--- src/rtl/mem_arbiter.sv ---
// Two-client (I-cache / D-cache) line arbiter in front of a single memory port.
// Latency: grant registered in IDLE, command visible next cycle, ready strobe in the mem_ready cycle.
// Backpressure: clients hold requests until their ready strobe; memory stalls by withholding mem_ready.
module mem_arbiter #(
   parameter int ADDR_W = 28,
   parameter int LINE_W = 128
) (
   input  logic              clk,
   input  logic              proc_reset_n,
   // I-cache side
   input  logic              i_read,
   input  logic [ADDR_W-1:0] i_addr,
   output logic [LINE_W-1:0] i_rdata,
   output logic              i_ready,
   // D-cache side
   input  logic              d_read,
   input  logic              d_write,
   input  logic [ADDR_W-1:0] d_addr,
   input  logic [LINE_W-1:0] d_wdata,
   output logic [LINE_W-1:0] d_rdata,
   output logic              d_ready,
   // memory side
   output logic              mem_read,
   output logic              mem_write,
   output logic [ADDR_W-1:0] mem_addr,
   output logic [LINE_W-1:0] mem_wdata,
   input  logic [LINE_W-1:0] mem_rdata,
   input  logic              mem_ready
);

   typedef enum logic [1:0] {
      IDLE    = 2'd0,
      BUSY    = 2'd1,
      RELEASE = 2'd2
   } state_t;

   // owner / last_grant encoding: 0 = I-cache, 1 = D-cache
   localparam logic GNT_I = 1'b0;
   localparam logic GNT_D = 1'b1;

   state_t              state_q, state_d;
   logic                cmd_read_q, cmd_read_d;
   logic                cmd_write_q, cmd_write_d;
   logic [ADDR_W-1:0]   addr_q, addr_d;
   logic [LINE_W-1:0]   wdata_q, wdata_d;
   logic                owner_q, owner_d;
   logic                last_grant_q, last_grant_d;

   logic                d_req;
   logic                any_req;
   logic                grant_d_side;

   assign d_req   = d_read | d_write;
   assign any_req = i_read | d_req;

   // D wins when it is alone, or on a tie when I was served last.
   assign grant_d_side = d_req & (~i_read | (last_grant_q == GNT_I));

   // State and captured-command registers; reset aborts any transaction in flight.
   always_ff @(posedge clk or negedge proc_reset_n) begin
      if (!proc_reset_n) begin
         state_q      <= IDLE;
         cmd_read_q   <= 1'b0;
         cmd_write_q  <= 1'b0;
         addr_q       <= '0;
         wdata_q      <= '0;
         owner_q      <= GNT_I;
         last_grant_q <= GNT_I;
      end else begin
         state_q      <= state_d;
         cmd_read_q   <= cmd_read_d;
         cmd_write_q  <= cmd_write_d;
         addr_q       <= addr_d;
         wdata_q      <= wdata_d;
         owner_q      <= owner_d;
         last_grant_q <= last_grant_d;
      end
   end

   // Next-state: one grant per IDLE, wait for memory in BUSY, one dead cycle in RELEASE.
   always_comb begin
      state_d = state_q;
      case (state_q)
         IDLE:    if (any_req)   state_d = BUSY;
         BUSY:    if (mem_ready) state_d = RELEASE;
         RELEASE:                state_d = IDLE;
         default:                state_d = IDLE;
      endcase
   end

   // Capture the winning client's command at grant; record the winner on completion.
   always_comb begin
      cmd_read_d   = cmd_read_q;
      cmd_write_d  = cmd_write_q;
      addr_d       = addr_q;
      wdata_d      = wdata_q;
      owner_d      = owner_q;
      last_grant_d = last_grant_q;
      if (state_q == IDLE && any_req) begin
         if (grant_d_side) begin
            cmd_read_d  = d_read;
            cmd_write_d = d_write;
            addr_d      = d_addr;
            wdata_d     = d_write ? d_wdata : '0;
            owner_d     = GNT_D;
         end else begin
            cmd_read_d  = 1'b1;
            cmd_write_d = 1'b0;
            addr_d      = i_addr;
            wdata_d     = '0;
            owner_d     = GNT_I;
         end
      end
      if (state_q == BUSY && mem_ready) begin
         last_grant_d = owner_q;
      end
   end

   // Outputs: command only while BUSY, ready strobes straight from mem_ready, data passed through.
   always_comb begin
      mem_read  = (state_q == BUSY) & cmd_read_q;
      mem_write = (state_q == BUSY) & cmd_write_q;
      mem_addr  = addr_q;
      mem_wdata = wdata_q;
      i_ready   = (state_q == BUSY) & mem_ready & (owner_q == GNT_I);
      d_ready   = (state_q == BUSY) & mem_ready & (owner_q == GNT_D);
      i_rdata   = mem_rdata;
      d_rdata   = mem_rdata;
   end

endmodule

--- config.mk ---
export PLATFORM = asap7
export DESIGN_NAME = mem_arbiter
export DESIGN_NICKNAME = d
export VERILOG_FILES = /design/src/rtl/mem_arbiter.sv
export SDC_FILE = /design/constraint.sdc
export NUM_CORES = 1
export LEC_CHECK = 0
export ABC_AREA = 1
export BUFFER_PORTS_ARGS = -buffer_cell BUFx2_ASAP7_75t_R
export CELL_PAD_IN_SITES_DETAIL_PLACEMENT = 1
export CELL_PAD_IN_SITES_GLOBAL_PLACEMENT = 1
export CORE_AREA = 1 1 24.3 24.5
export CORNER = BC
export DETAILED_ROUTE_END_ITERATION = 8
export DIE_AREA = 0 0 25.3 25.5
export GPL_TIMING_DRIVEN = 0
export PLACE_DENSITY = 0.78
export SYNTH_ARGS = -nofsm -noshare
export SYNTH_HDL_FRONTEND = slang
export SYNTH_SLANG_ARGS = --single-unit
--- constraint.sdc ---
# times in ps, capacitances in fF
create_clock -name clk -period 450 [get_ports clk]
set_input_delay 22.5 -clock clk [delete_from_list [all_inputs] [get_ports clk]]
set_output_delay 22.5 -clock clk [all_outputs]
set_load 2 [all_outputs]
== Word-level counts from Yosys, hierarchy flattened ==
Cells that the tools add are included.
Storage, ports and cells
  register bits after elaboration: 162
  input bits: 318
  word-level logic and storage cells: 35
Operators by class
  equal/unequal tests: 3
  multiplexer cells: 9
  bitwise logic cells: 12
  reduce and logical (&&, ||, !) cells: 4
Operator list (number)
  $mux 128: 2
  $mux 28: 1
  $and 1x1->1: 6
  $mux 2: 2
  $ne 2x2->1 const B: 2
  $pmux 2 s2: 1
  $mux 1: 3
  $not 1->1: 3
  $or 1x1->1: 3
  $eq 2x1->1 const B: 1
  $logic_and 1x1->1: 2
  $logic_not 2->1: 1
  $reduce_and 2->1: 1

== Logic depth before layout (Yosys ltp) ==
Gate-level depths: netlist (run 1).
  depth in word-level cells: 4
  mapped depth: 8

== Least setup slack after synthesis (run 1) ==
OpenSTA, ideal clock, no wires.
  path type: reg2reg
  start: reg state_q[1]
  end: reg wdata_q[10], in the netlist mem_wdata[10]
  setup time: 14.9 ps
  arrival time: 160.9 ps
  required time: 435.1 ps
  slack: 274.2 ps
  stages on the path, launching flop included: 9
  period minus slack after synthesis: 175.8 ps
  path through: DFFASRHQNx1 NAND2x2 AOI21x1 BUFx6f INVx3 BUFx12f BUFx12f NAND2x2 NAND2x2
Between the ends
  word-level cells in the longest chain between the ends: 2
Ends and longest elaborated chain
  start, declared: RTL line 41  | state_t state_q, state_d;
  start signal, assigned: RTL line 70  | state_q <= state_d;
  $logic_not 2->1: RTL line 99  | if (state_q == IDLE && any_req) begin
  $logic_and 1x1->1: RTL line 99
  end signal, assigned: RTL line 74  | wdata_q <= wdata_d;
  end, declared: RTL line 45  | logic [LINE_W-1:0] wdata_q, wdata_d;
Every way passes these cells.
A chain may end at the register's enable or synchronous reset.

== Final worst setup path (run 1) ==
  start: reg state_q[1]
  end: reg wdata_q[22], in the netlist mem_wdata[22]
Same word-level chain as after synthesis.

==> results, run 1 <==
- The startpoint class of the critical path is a flop.
- The kind of path behind the tightest hold check is input pin to flop.
- Setup repair after global routing left no endpoint under its margin.
- Data on the critical path arrives at its endpoint at approximately 280 ps.
- Row generation in the floorplan step produced 86 rows.
- The core region is approximately 540 sq um.
- The number of cells on the worst hold path is 5.
- Sorting the synthesized cells by how often they occur yields BUFx2, NAND2x2, INVx1.
- The post-route non-filler standard cell count is 2,757.
- The vias per cell is between 6 and 7.
- The number of sinks on the clock net is 162.
- The total overflow left after global routing is 0.
- The final period demand of the worst path is 239 ps.
- The relative area change from synthesis to final layout is 61.3%.
- The final period utilization is 0.531.
- The number of hold violations in the final report is 0.
- The via count is ~17,000.
- The maximum clock path buffer count is 2.
- The via count of the first global-routing pass is 16,100.
- The number of cells on the worst reg-to-reg path is 8.
- The cell chosen for the clock root is BUFx8.
- The clock transition at the registers of the reported paths is 13 ps.
- The H-tree depth is 4.
- Derived from the worst setup path, the maximum achievable clock frequency is ~4.2 GHz.
- Averaged over all synthesized cells, the footprint is between 0.1 and 0.15 sq um.
- The post-route clock skew is about 21 ps.
- The biggest fanout along the worst timing path is 10.
- The final layout contains routed wiring with a total length of a little over 7 mm.
- Yosys attributes the largest share of cell area to DFFASRHQNx1, NAND2x2, NAND3x1.
- Of the cells placed in the final design, the portion with a size suffix greater than 1 is 0.677.
- The final core utilization is 0.511.
- Clock latency on the worst-skew pair, taken at its later pin, is ~75 ps.
- Across the run, the number of max-cap violations was 0.
- Overall power consumption after layout is estimated at between 4 and 5 mW.
- At the worst endpoint, the required time is 492 ps.
- The post-synthesis register bit count is between 150 and 200.
- The total cell area at the placement stage is 228 sq um.
- The leakage power summed over all cells is 155 nW.
- From bottom edge to top edge, the die measures 25.5 um.
- The number of top-level pins is ~730.
- The post-CTS setup buffer count is 0.
- The number of diodes added for antenna fixing is 0.
- For this block, wires on M2 add up to 2.19 mm.
- The TritonCTS clock tree is done.
- By instance count, the leading cell after synthesis is BUFx2.
- The violation count after the first detailed-route iteration is ~160.
- The max-slew violation count is 0.
- The first global-routing pass estimated 9.46 mm of wire.
- The share of synthesized registers carrying an async set or reset is 1.00.
- The kind of critical path is flop to flop.
- The worst-case setup margin in the final layout is around 210 ps.
- Dividing the detail-routed wire length by the instance count gives between 2 and 3 um.
- The number of placed instances, taps included, is about 2,200.
- The routed wire length on M3 is 3.60 mm.
- IR analysis of the VDD net gives a maximum drop of between 4000 and 5000 uV.
- The congestion estimate from routability-driven global placement came to between 0.5 and 0.6.
- The area of the die is approximately 650 sq um.
- The number of buffers added on ports is around 610.
- The share of the synthesized area in the top cell type is 0.359.
- The number of distinct library cells after synthesis is 23.
- For this run, the detailed router's first-pass iteration total came to 4.
- The number of synthesis warnings is 1.
- The final antenna-violating net count is 0.
- Of the synthesized area, sequential elements account for 0.359.
- The largest total area in the synthesized netlist belongs to DFFASRHQNx1.
- The post-route worst hold slack is 1.02 ps.
- The run finished with clean final reports.
- The kind of end point of the critical path is a flop.
- The CTS buffer count is 17.
- The all-layer global routing usage is 0.118.
- After routing, the total negative slack on setup checks comes to 0 ps.
- The cell area after layout is around 280 sq um.
- The HPWL after detailed placement is roughly 4.3 mm.
- The maximum number of pins on one net before global-route repair is 59.
- The most used flip-flop cell after synthesis is DFFASRHQNx1.
- The DRC violations left is 0.
- Post-CTS repair changed the size of 0 cells.
- The gate count after technology mapping is 1,220.
- The worst setup slack after placement is roughly 240 ps.
- The net count of the finished layout is 2,890.
- The initial standard-cell utilization of the core is 0.317.
- After synthesis the cells add up to 171 sq um.
- The worst relative slew slack is 0.474.
- The layout has 3,959 filler cells.
- Detailed routing placed a total of around 930 um of wire on M4.
- The die boundary width is 25.3 um.
- In this run the power density over the cells is approximately 15,000 nW/um^2.
- The final setup violation count is 0.
- The slew at the pin with the worst max-slew slack is between 150 and 200 ps.
[sequential cells by signal, indices dropped and copies added, names as in the netlist]
| register | flops |
|---|---|
| cmd_read_q | 1 |
| mem_wdata | 128 |
| cmd_write_q | 1 |
| last_grant_q | 1 |
| state_q | 2 |
| owner_q | 1 |
| mem_addr | 28 |
[layout by cell type, fill, tap and decap left out, drive strengths merged]
cell type / synthesis / routed
BUF: 320 / 1513
NAND2: 287 / 287
INV: 192 / 203
DFFASRHQN: 162 / 162
TIEHI: 1 / 162
NAND3: 128 / 128
OAI21: 88 / 88
NOR3: 29 / 29
NOR2: 4 / 4
AND3: 2 / 2
AND2: 2 / 2
AOI21: 2 / 2
AND4: 1 / 1
AO21: 1 / 1
OR3: 1 / 1
[path summary, 6_finish.rpt]
| check | from | endpoint | slack (ps) |
|---|---|---|---|
| worst max register to register | state_q[1]$_DFFE_PN0P_ | mem_wdata[22]$_DFFE_PN0P_ | 211 |
| worst min-delay path | d_wdata[53] | mem_wdata[53]$_DFFE_PN0P_ | 1 |
| worst max-delay path | state_q[1]$_DFFE_PN0P_ | mem_wdata[22]$_DFFE_PN0P_ | 211 |
| worst min register to register | cmd_write_q$_DFFE_PN0P_ | cmd_write_q$_DFFE_PN0P_ | 39 |
| max in group asynchronous | proc_reset_n | mem_wdata[18]$_DFFE_PN0P_ | 348 |
| min in group asynchronous | proc_reset_n | last_grant_q$_DFFE_PN0P_ | 13 |
[layer usage]
metal  part of all wire  up-vias  GRT usage
M4                 0.13      455     0.0696
M2                 0.31     8877      0.219
M3                 0.50     1473      0.247
M6                    0        0          0
M7                    0        -          0
M1                    -     5953          -
M5                0.061        2     0.0431
[power by group]
part,internal [mW],total (mW),switching (mW)
logic,1.03,2.60,1.56
registers,0.870,0.970,0.0996
clock network,0.399,0.662,0.262
total,2.30,4.23,1.93
[area by class of cell]
type	count	area (sq um)	area share
Clock inverter	11	0.933	0.00338
Inverter	192	8.44	0.0306
Buffer	320	26.4	0.0956
Timing Repair Buffer	1172	86.0	0.312
Tap cell	172	5.02	0.0182
Multi-Input combinational cell	545	74.8	0.271
Clock buffer	21	5.92	0.0215
Sequential cell	162	61.4	0.223
Tie cell	162	7.09	0.0257
[critical path, cell delays in order, from the launching register on]
cell,delay [ps]
DFFASRHQNx1,56
NAND2x2,22
AOI21x1,12
BUFx6f,18
INVx3,10
BUFx12f,17
BUFx12f,25
NAND2x2,9
NAND2x2,9
[cells by family after synthesis]
logic type / Yosys count / share of synthesized area
buf+inv: 512 / 0.204
simple gates: 454 / 0.375
flops: 162 / 0.359
compound gates: 91 / 0.0619
other cells: 1 / 0.000256
[what timing repair did]
item                                   in CTS  in global routing
endpoints found under the hold margin     207                 99
hold buffers                              439                126
setup endpoints to repair                   0                  0
No activity file was read; power rests on OpenSTA's default activity.
==> run 2: changes to the inputs <==
Settings changed: CORE_AREA 1 1 24.3 24.5 to 1 1 23.9 24.1, DIE_AREA 0 0 25.3 25.5 to 0 0 24.9 25.1, PLACE_DENSITY 0.78 to 0.8.
Clock period 450 ps to 240 ps, I/O delays scaled along.
==> run 2 against run 1 <==
Net effect: clock-buffer cell count grew 4; setup slack lost 200 ps; via count grew 2.9%; sequential share of layout area shrank 0.67 points; final cell count grew 3.9%; clock skew shrank 8.3 ps; global-route usage grew 0.70 points; register-to-register slack lost 200 ps; first-iteration DRC count shrank 1.2%; die area shrank 3.1%; power grew 98%; routed wire length grew 4.7%.
==> results, run 2 (synthesized netlist as in run 1, its figures left out) <==
- The area of the die is 625 sq um (-3.1%).
- The final period demand of the worst path was 233 ps (-5.46 ps).
- The flip-flop count of the largest register, all copies and words added came to 128 (unchanged).
- The total congestion overflow after global routing is 0 (unchanged).
- The total routed wire length on the M2 layer is 2.17 mm (-0.73%).
- Setup repair after global routing left no endpoint under its margin.
- The required time of the critical path is 283 ps (-209 ps).
- The area of all sequential standard cells is 61.4 sq um (unchanged).
- The final period utilization is 0.972 (+0.442).
- The violation count after the first detailed-route iteration came to 162 (-1.2%).
- The H-tree depth is 4 (unchanged).
- The number of top-level pins is 734 (unchanged).
- The via count is 17,200 (+2.9%).
- The number of sinks on the clock net is 162 (unchanged).
- The number of diodes added for antenna fixing came to 0 (unchanged).
- The via count of the first global-routing pass was 16,300 (+1.2%).
- The part of the power in combinational logic is 0.628 (+0.014).
- The power density over cell area is 29,500 nW/um^2 (+92%).
- The cell area after layout was 285 sq um (+3.1%).
- The final-layout fill cell count is 3,985 (+0.66%).
- The length of the first detailed-routing pass in iterations is 3 (-1).
- The M4 routed wirelength came to 964 um (+3.2%).
- The vias per cell is 6.02 (-1.0%).
- The worst relative slew slack is 0.273 (-0.201).
- The internal portion of total power came to 4.67 mW (+100%).
- By instance count, the cell type seen most on the critical path is NAND2x2.
- The signal on the critical path passes through NAND2x2 -> AOI21x1 -> BUFx6f -> INVx3 -> BUFx12f -> BUFx12f -> NAND2x2 -> NAND2x2 -> BUFx2.
- The all-layer global routing usage is 0.125 (+0.00700).
- The worst supply voltage drop on vdd came to 8860 uV (+93%).
- The die boundary width is 24.9 um (-1.6%).
- The arrival time at the worst endpoint was 276 ps (-5 ps).
- The share of total power in the clock network is 0.155 (about the same).
- The count of instances resized after the clock tree is built came to 0 (unchanged).
- The min-delay analysis places its worst path in the category input pin to flop.
- The critical path is of the flop to flop type.
- The DRC violations left is 0 (unchanged).
- The worst setup slack after placement came to 28.9 ps (-207 ps).
- The post-detailed-placement half-perimeter wirelength was 4.36 mm (+0.21%).
- The row count was 85 (-1.2%).
- The insertion delay of the later-clocked pin in the worst-skew pair is 66 ps (-9 ps).
- The biggest fanout along the worst timing path is 10 (unchanged).
- Leaving out fill and tap cells, the most frequent cells in the layout are BUFx2, NAND2x2, INVx1.
- The max-capacitance violation count is 0 (unchanged).
- The final antenna-violating net count came to 0 (unchanged).
- The most frequent standard cell in the layout excluding fill and tap cells is BUFx2.
- The total cell area at the placement stage is 228 sq um (about the same).
- The CTS buffer count is 17 (unchanged).
- The final setup violation count is 0 (unchanged).
- The relative area change from synthesis to final layout is 66.3%.
- The flop-to-flop setup slack is 7 ps (-205 ps).
- The flow ran to the end, and the final reports show no timing, DRC or antenna violations.
- The maximum cell stage delay along the critical path is 54 ps (-2 ps).
- The routed length per instance is 2.62 um (+0.71%).
- The routability congestion estimate is 0.580 (about the same).
- The uppermost layer routed is M7.
- The kind of end point of the critical path is a flop.
- The achievable frequency is 4.29 GHz (+2.3%).
- The clock transition at the registers of the reported paths is 11 ps (-2 ps).
- The net count of the finished layout came to 3,001 (+3.8%).
- The TritonCTS clock tree is done.
- The area of the core is 524 sq um (-3.0%).
- The leakage power summed over all cells is 165 nW (+6.1%).
- The switching share of power came to 0.443 (-0.0123).
- The number of buffers added on ports is 605 (unchanged).
- The cell chosen for the clock root is BUFx8.
- The post-route clock skew was 12.6 ps (-8.27 ps).
- The worst setup path is launched from a flop.
- The net switching power figure is 3.72 mW (+93%).
- The detailed-route wire length came to 7.49 mm (+4.7%).
- The wire length of the first global-routing pass came to 9.65 mm (+2.0%).
- The aggregate negative setup slack came to 0 ps (unchanged).
- The max-slew violation count is 0 (unchanged).
- The maximum clock path buffer count is 2 (unchanged).
- The number of hold violations in the final report was 0 (unchanged).
- The worst-case setup margin in the final layout is 6.65 ps (-205 ps).
- The slew at the pin with the worst max-slew slack was 233 ps (+64.4 ps).
- The multi-input gate area in the final layout is 74.8 sq um (unchanged).
- The height of the chip was 25.1 um (-1.6%).
- The slowest stage of the critical path is the DFFASRHQNx1 cell.
- The routed wire length on M3 is 3.88 mm (+7.7%).
- The final core utilization is 0.543 (+0.0321).
- The share of layout cells above drive strength 1 was 0.691 (+0.0132).
- The maximum number of pins on one net before global-route repair is 65 (+10%).
- The initial standard-cell utilization of the core came to 0.326 (+0.00978).
- The sequential share of power is 0.218 (-0.011).
## run 2: stage by stage
| stage | hold WS, ps | cells | power, mW |
|---|---|---|---|
| 2_1_floorplan | -4.90 | 1381 | 5.08 |
| 3_3_place_gp | 29.7 | 2156 | 6.13 |
| 3_5_place_dp | 29.9 | 2158 | 6.19 |
| 4_1_cts | -36.0 | 2629 | 8.02 |
| 5_1_grt | 0.420 | 2865 | 8.63 |
| 6_report | 3.25 | 2865 | 8.39 |
## run 2: metal layers
layer  vias up  global-route usage
M1        6174                   -
M2        9153               0.218
M3        1423               0.262
M4         488              0.0774
M5           2              0.0575
M6           2                   0
M7           -                   0
## run 2: path summary, 6_finish.rpt
check	startpoint	end	depth (start not counted)
worst max-delay path	state_q[1]$_DFFE_PN0P_	mem_wdata[61]$_DFFE_PN0P_	9
worst min-delay path	d_wdata[113]	mem_wdata[113]$_DFFE_PN0P_	6
worst max register to register	state_q[1]$_DFFE_PN0P_	mem_wdata[61]$_DFFE_PN0P_	9
worst min register to register	cmd_write_q$_DFFE_PN0P_	cmd_write_q$_DFFE_PN0P_	1
max in group asynchronous	proc_reset_n	mem_wdata[6]$_DFFE_PN0P_	5
min in group asynchronous	proc_reset_n	mem_wdata[68]$_DFFE_PN0P_	5
## run 2: cell type report
cell class / count / share of cell area
tap: 170 / 0.0174
tie: 162 / 0.0249
clock buffer: 25 / 0.0235
buffer: 320 / 0.0928
multi-input combinational: 545 / 0.263
timing repair buffer: 1283 / 0.331
sequential: 162 / 0.216
inverter: 192 / 0.0297
clock inverter: 6 / 0.00246
## run 2: what timing repair did
item,in CTS,in global routing
hold buffers,440,235
hold endpoints to repair,216,135
setup buffers,0,1
setup endpoints to repair,0,1
## run 2: worst max-delay path: cells and delay by family (launching register included)
| kind | cells | cell delay [ps] |
|---|---|---|
| buffers and inverters | 5 | 84 |
| flip-flops | 1 | 54 |
| AND/OR/NAND/NOR | 3 | 38 |
| AO/OA/AOI/OAI | 1 | 12 |
## run 2: power groups by stage
stage          logic (mW)  clock network, mW  registers [mW]
2_1_floorplan        3.29                  0            1.79
3_3_place_gp         4.32                  0            1.81
3_5_place_dp         4.37                  0            1.81
4_1_cts              4.93               1.29            1.79
5_1_grt              5.44               1.34            1.84
6_report             5.26               1.30            1.83
==> run 3: changes to the inputs <==
Settings changed: CORE_AREA 1 1 23.9 24.1 to unset, CORE_MARGIN set to 3, CORE_UTILIZATION set to 35, DIE_AREA 0 0 24.9 25.1 to unset, PLACE_DENSITY 0.8 to 0.85.
==> run 3 against run 2 <==
Net effect: routed wire length up 31%; non-clock buffer count down 62; first-iteration DRC count up 40%; critical endpoint is now mem_wdata[79]$_DFFE_PN0P_.
==> results, run 3 (synthesized netlist as in run 1, its figures left out) <==
- The flip-flop count of the largest register, all copies and words added was 128 (unchanged).
- The clock transition at the registers of the reported paths is 14 ps (+3 ps).
- The biggest fanout along the worst timing path is 10 (unchanged).
- The height of the chip is 28.1 um (+12%).
- The via count of the first global-routing pass was 16,400 (+0.23%).
- The initial standard-cell utilization of the core is 0.359 (+0.0331).
- The post-detailed-placement half-perimeter wirelength is 6.00 mm (+38%).
- The share of layout cells above drive strength 1 is 0.683 (-0.00717).
- The final period demand of the worst path is 225 ps (-8.30 ps).
- The number of diodes added for antenna fixing is 0 (unchanged).
- The die boundary width is 28.1 um (+13%).
- The worst relative slew slack is 0.501 (+0.229).
- TritonCTS built the clock tree.
- The routability congestion estimate is 0.547 (-5.7%).
- The number of hold violations in the final report is 0 (unchanged).
- The via count came to 17,900 (+3.6%).
- The number of top-level pins was 734 (unchanged).
- The post-route worst hold slack is 0.674 ps (-2.58 ps).
- The post-route clock skew came to 5.02 ps (-7.55 ps).
- The path class of the tightest hold or removal check is input pin to flop.
- The CTS buffer count is 17 (unchanged).
- The kind of critical path is flop to flop.
- The routed length per instance came to 3.50 um (+34%).
- The H-tree depth is 4 (unchanged).
- The wire length of the first global-routing pass is 12.0 mm (+25%).
- The signal on the critical path passes through NAND2x2 -> AOI21x1 -> BUFx6f -> INVx3 -> BUFx12f -> BUFx12f -> NAND2x2 -> NAND2x2 -> BUFx2.
- The maximum cell stage delay along the critical path is 57 ps (+3 ps).
- The DRC violations left is 0 (unchanged).
- The relative area change from synthesis to final layout is 63.3%.
- The final antenna-violating net count was 0 (unchanged).
- The required time of the critical path came to 287 ps (+4 ps).
- In this design, the critical path's most frequently occurring cell is NAND2x2.
- The most frequent standard cell in the layout excluding fill and tap cells is BUFx2.
- The max-slew violation count is 0 (unchanged).
- The area of the core is 476 sq um (-9.2%).
- The logic depth of the worst register-to-register path is 9 (unchanged).
- The kind of cell with the highest combined delay along the critical path is buffers and inverters.
- The slew at the pin with the worst max-slew slack is 160 ps (-73.1 ps).
- The vias per cell was 6.40 (+6.3%).
- On the critical path, the stage with the largest delay is an instance of DFFASRHQNx1.
- The max-capacitance violation count is 0 (unchanged).
- The number of sinks on the clock net is 162 (unchanged).
- The total stage count of the critical path is 9 (unchanged).
- The maximum clock path buffer count came to 2 (unchanged).
- The number of buffers added on ports is 605 (unchanged).
- The multi-input gate area in the final layout came to 74.8 sq um (unchanged).
- The worst setup path is captured at a flop.
- The number of cells on the worst hold path is 7 (+1).
- The final setup violation count is 0 (unchanged).
- The total power consumption of the routed design was 8.36 mW (-0.26%).
- The arrival time at the worst endpoint was 272 ps (-4 ps).
- The total congestion overflow after global routing is 0 (unchanged).
- The all-layer global routing usage is 0.128 (+0.00279).
- The achievable frequency was 4.44 GHz (+3.7%).
- Setup repair after global routing left no endpoint under its margin.
- The final-layout fill cell count is 3,760 (-5.6%).
- The worst supply voltage drop on vdd came to 20,000 uV (+130%).
- The startpoint class of the critical path is a flop.
- The total buffers and inverters traversed by the critical path is 5 (unchanged).
- The length of the first detailed-routing pass in iterations came to 5 (+2).
- The final period utilization is 0.938 (-0.0346).
- The net count of the finished layout is 2,939 (-2.1%).
- The count of instances resized after the clock tree is built is 0 (unchanged).
- The leakage power summed over all cells is 161 nW (-2.1%).
- Leaving out fill and tap cells, the most frequent cells in the layout are BUFx2, NAND2x2, INVx1.
- The aggregate negative setup slack is 0 ps (unchanged).
- The area of all sequential standard cells came to 61.4 sq um (unchanged).
- The cell chosen for the clock root is BUFx8.
- The detailed-route wire length came to 9.79 mm (+31%).
- The maximum number of pins on one net before global-route repair is 70 (+7.7%).
- The row count is 80 (-5.9%).
- The area of the die is 790 sq um (+26%).
- The insertion delay of the later-clocked pin in the worst-skew pair is 62 ps (-4 ps).
- The power density over cell area is 29,900 nW/um^2 (+1.6%).
- The run finished with clean final reports.
- The violation count after the first detailed-route iteration came to 227 (+40%).
-- run 3: path summary, 6_finish.rpt --
kind,to,slack (ps),start
min in group asynchronous,mem_wdata[8]$_DFFE_PN0P_,3,proc_reset_n
max in group asynchronous,mem_wdata[102]$_DFFE_PN0P_,164,proc_reset_n
worst max-delay path,mem_wdata[79]$_DFFE_PN0P_,15,state_q[1]$_DFFE_PN0P_
worst min-delay path,mem_addr[2]$_DFFE_PN0P_,0.7,i_addr[2]
worst max register to register,mem_wdata[79]$_DFFE_PN0P_,15,state_q[1]$_DFFE_PN0P_
worst min register to register,cmd_write_q$_DFFE_PN0P_,42,cmd_write_q$_DFFE_PN0P_
-- run 3: worst min-delay path: stages --
cell and delay (ps):
BUFx2 11, BUFx2 13, INVx1 7, OAI21x1 6, NAND2x1 8, OAI21x1 8
BUFx2 13
-- run 3: per-stage QoR --
step / utilization / area, sq um / setup slack [ps] / instances
after global routing: 0.587 / 279 / 5.30 / 2794
after CTS: 0.560 / 266 / 16.3 / 2617
final: 0.587 / 279 / 14.9 / 2794
after detailed placement: 0.478 / 228 / 32.0 / 2148
after floorplan: - / 178 / 64.2 / 1381
after global placement: 0.477 / 227 / -4.15 / 2146
-- run 3: power by group --
part	internal [mW]	total, mW	leakage, nW	switching (mW)
clock network	0.704	1.23	6.58	0.530
logic	2.12	5.28	137	3.16
registers	1.63	1.85	17.6	0.219
total	4.46	8.36	161	3.91
-- run 3: what timing repair did --
action	CTS	global route
hold buffers	437	177
endpoints found under the hold margin	203	73
setup buffers	0	0
-- run 3: area by class of cell --
class / instances / share of cell area
tap: 160 / 0.0167
buffer: 320 / 0.0945
sequential: 162 / 0.220
clock buffer: 18 / 0.0198
inverter: 192 / 0.0302
clock inverter: 14 / 0.00538
tie: 162 / 0.0254
timing repair buffer: 1221 / 0.321
multi-input combinational: 545 / 0.268
-- run 3: per-layer routing --
layer	share of wire	wire (um)	GRT usage
M2	0.27	2610	0.199
M3	0.47	4620	0.257
M4	0.17	1650	0.109
M5	0.092	897	0.0691
M6	0.00020	2	0
M7	0	0	0
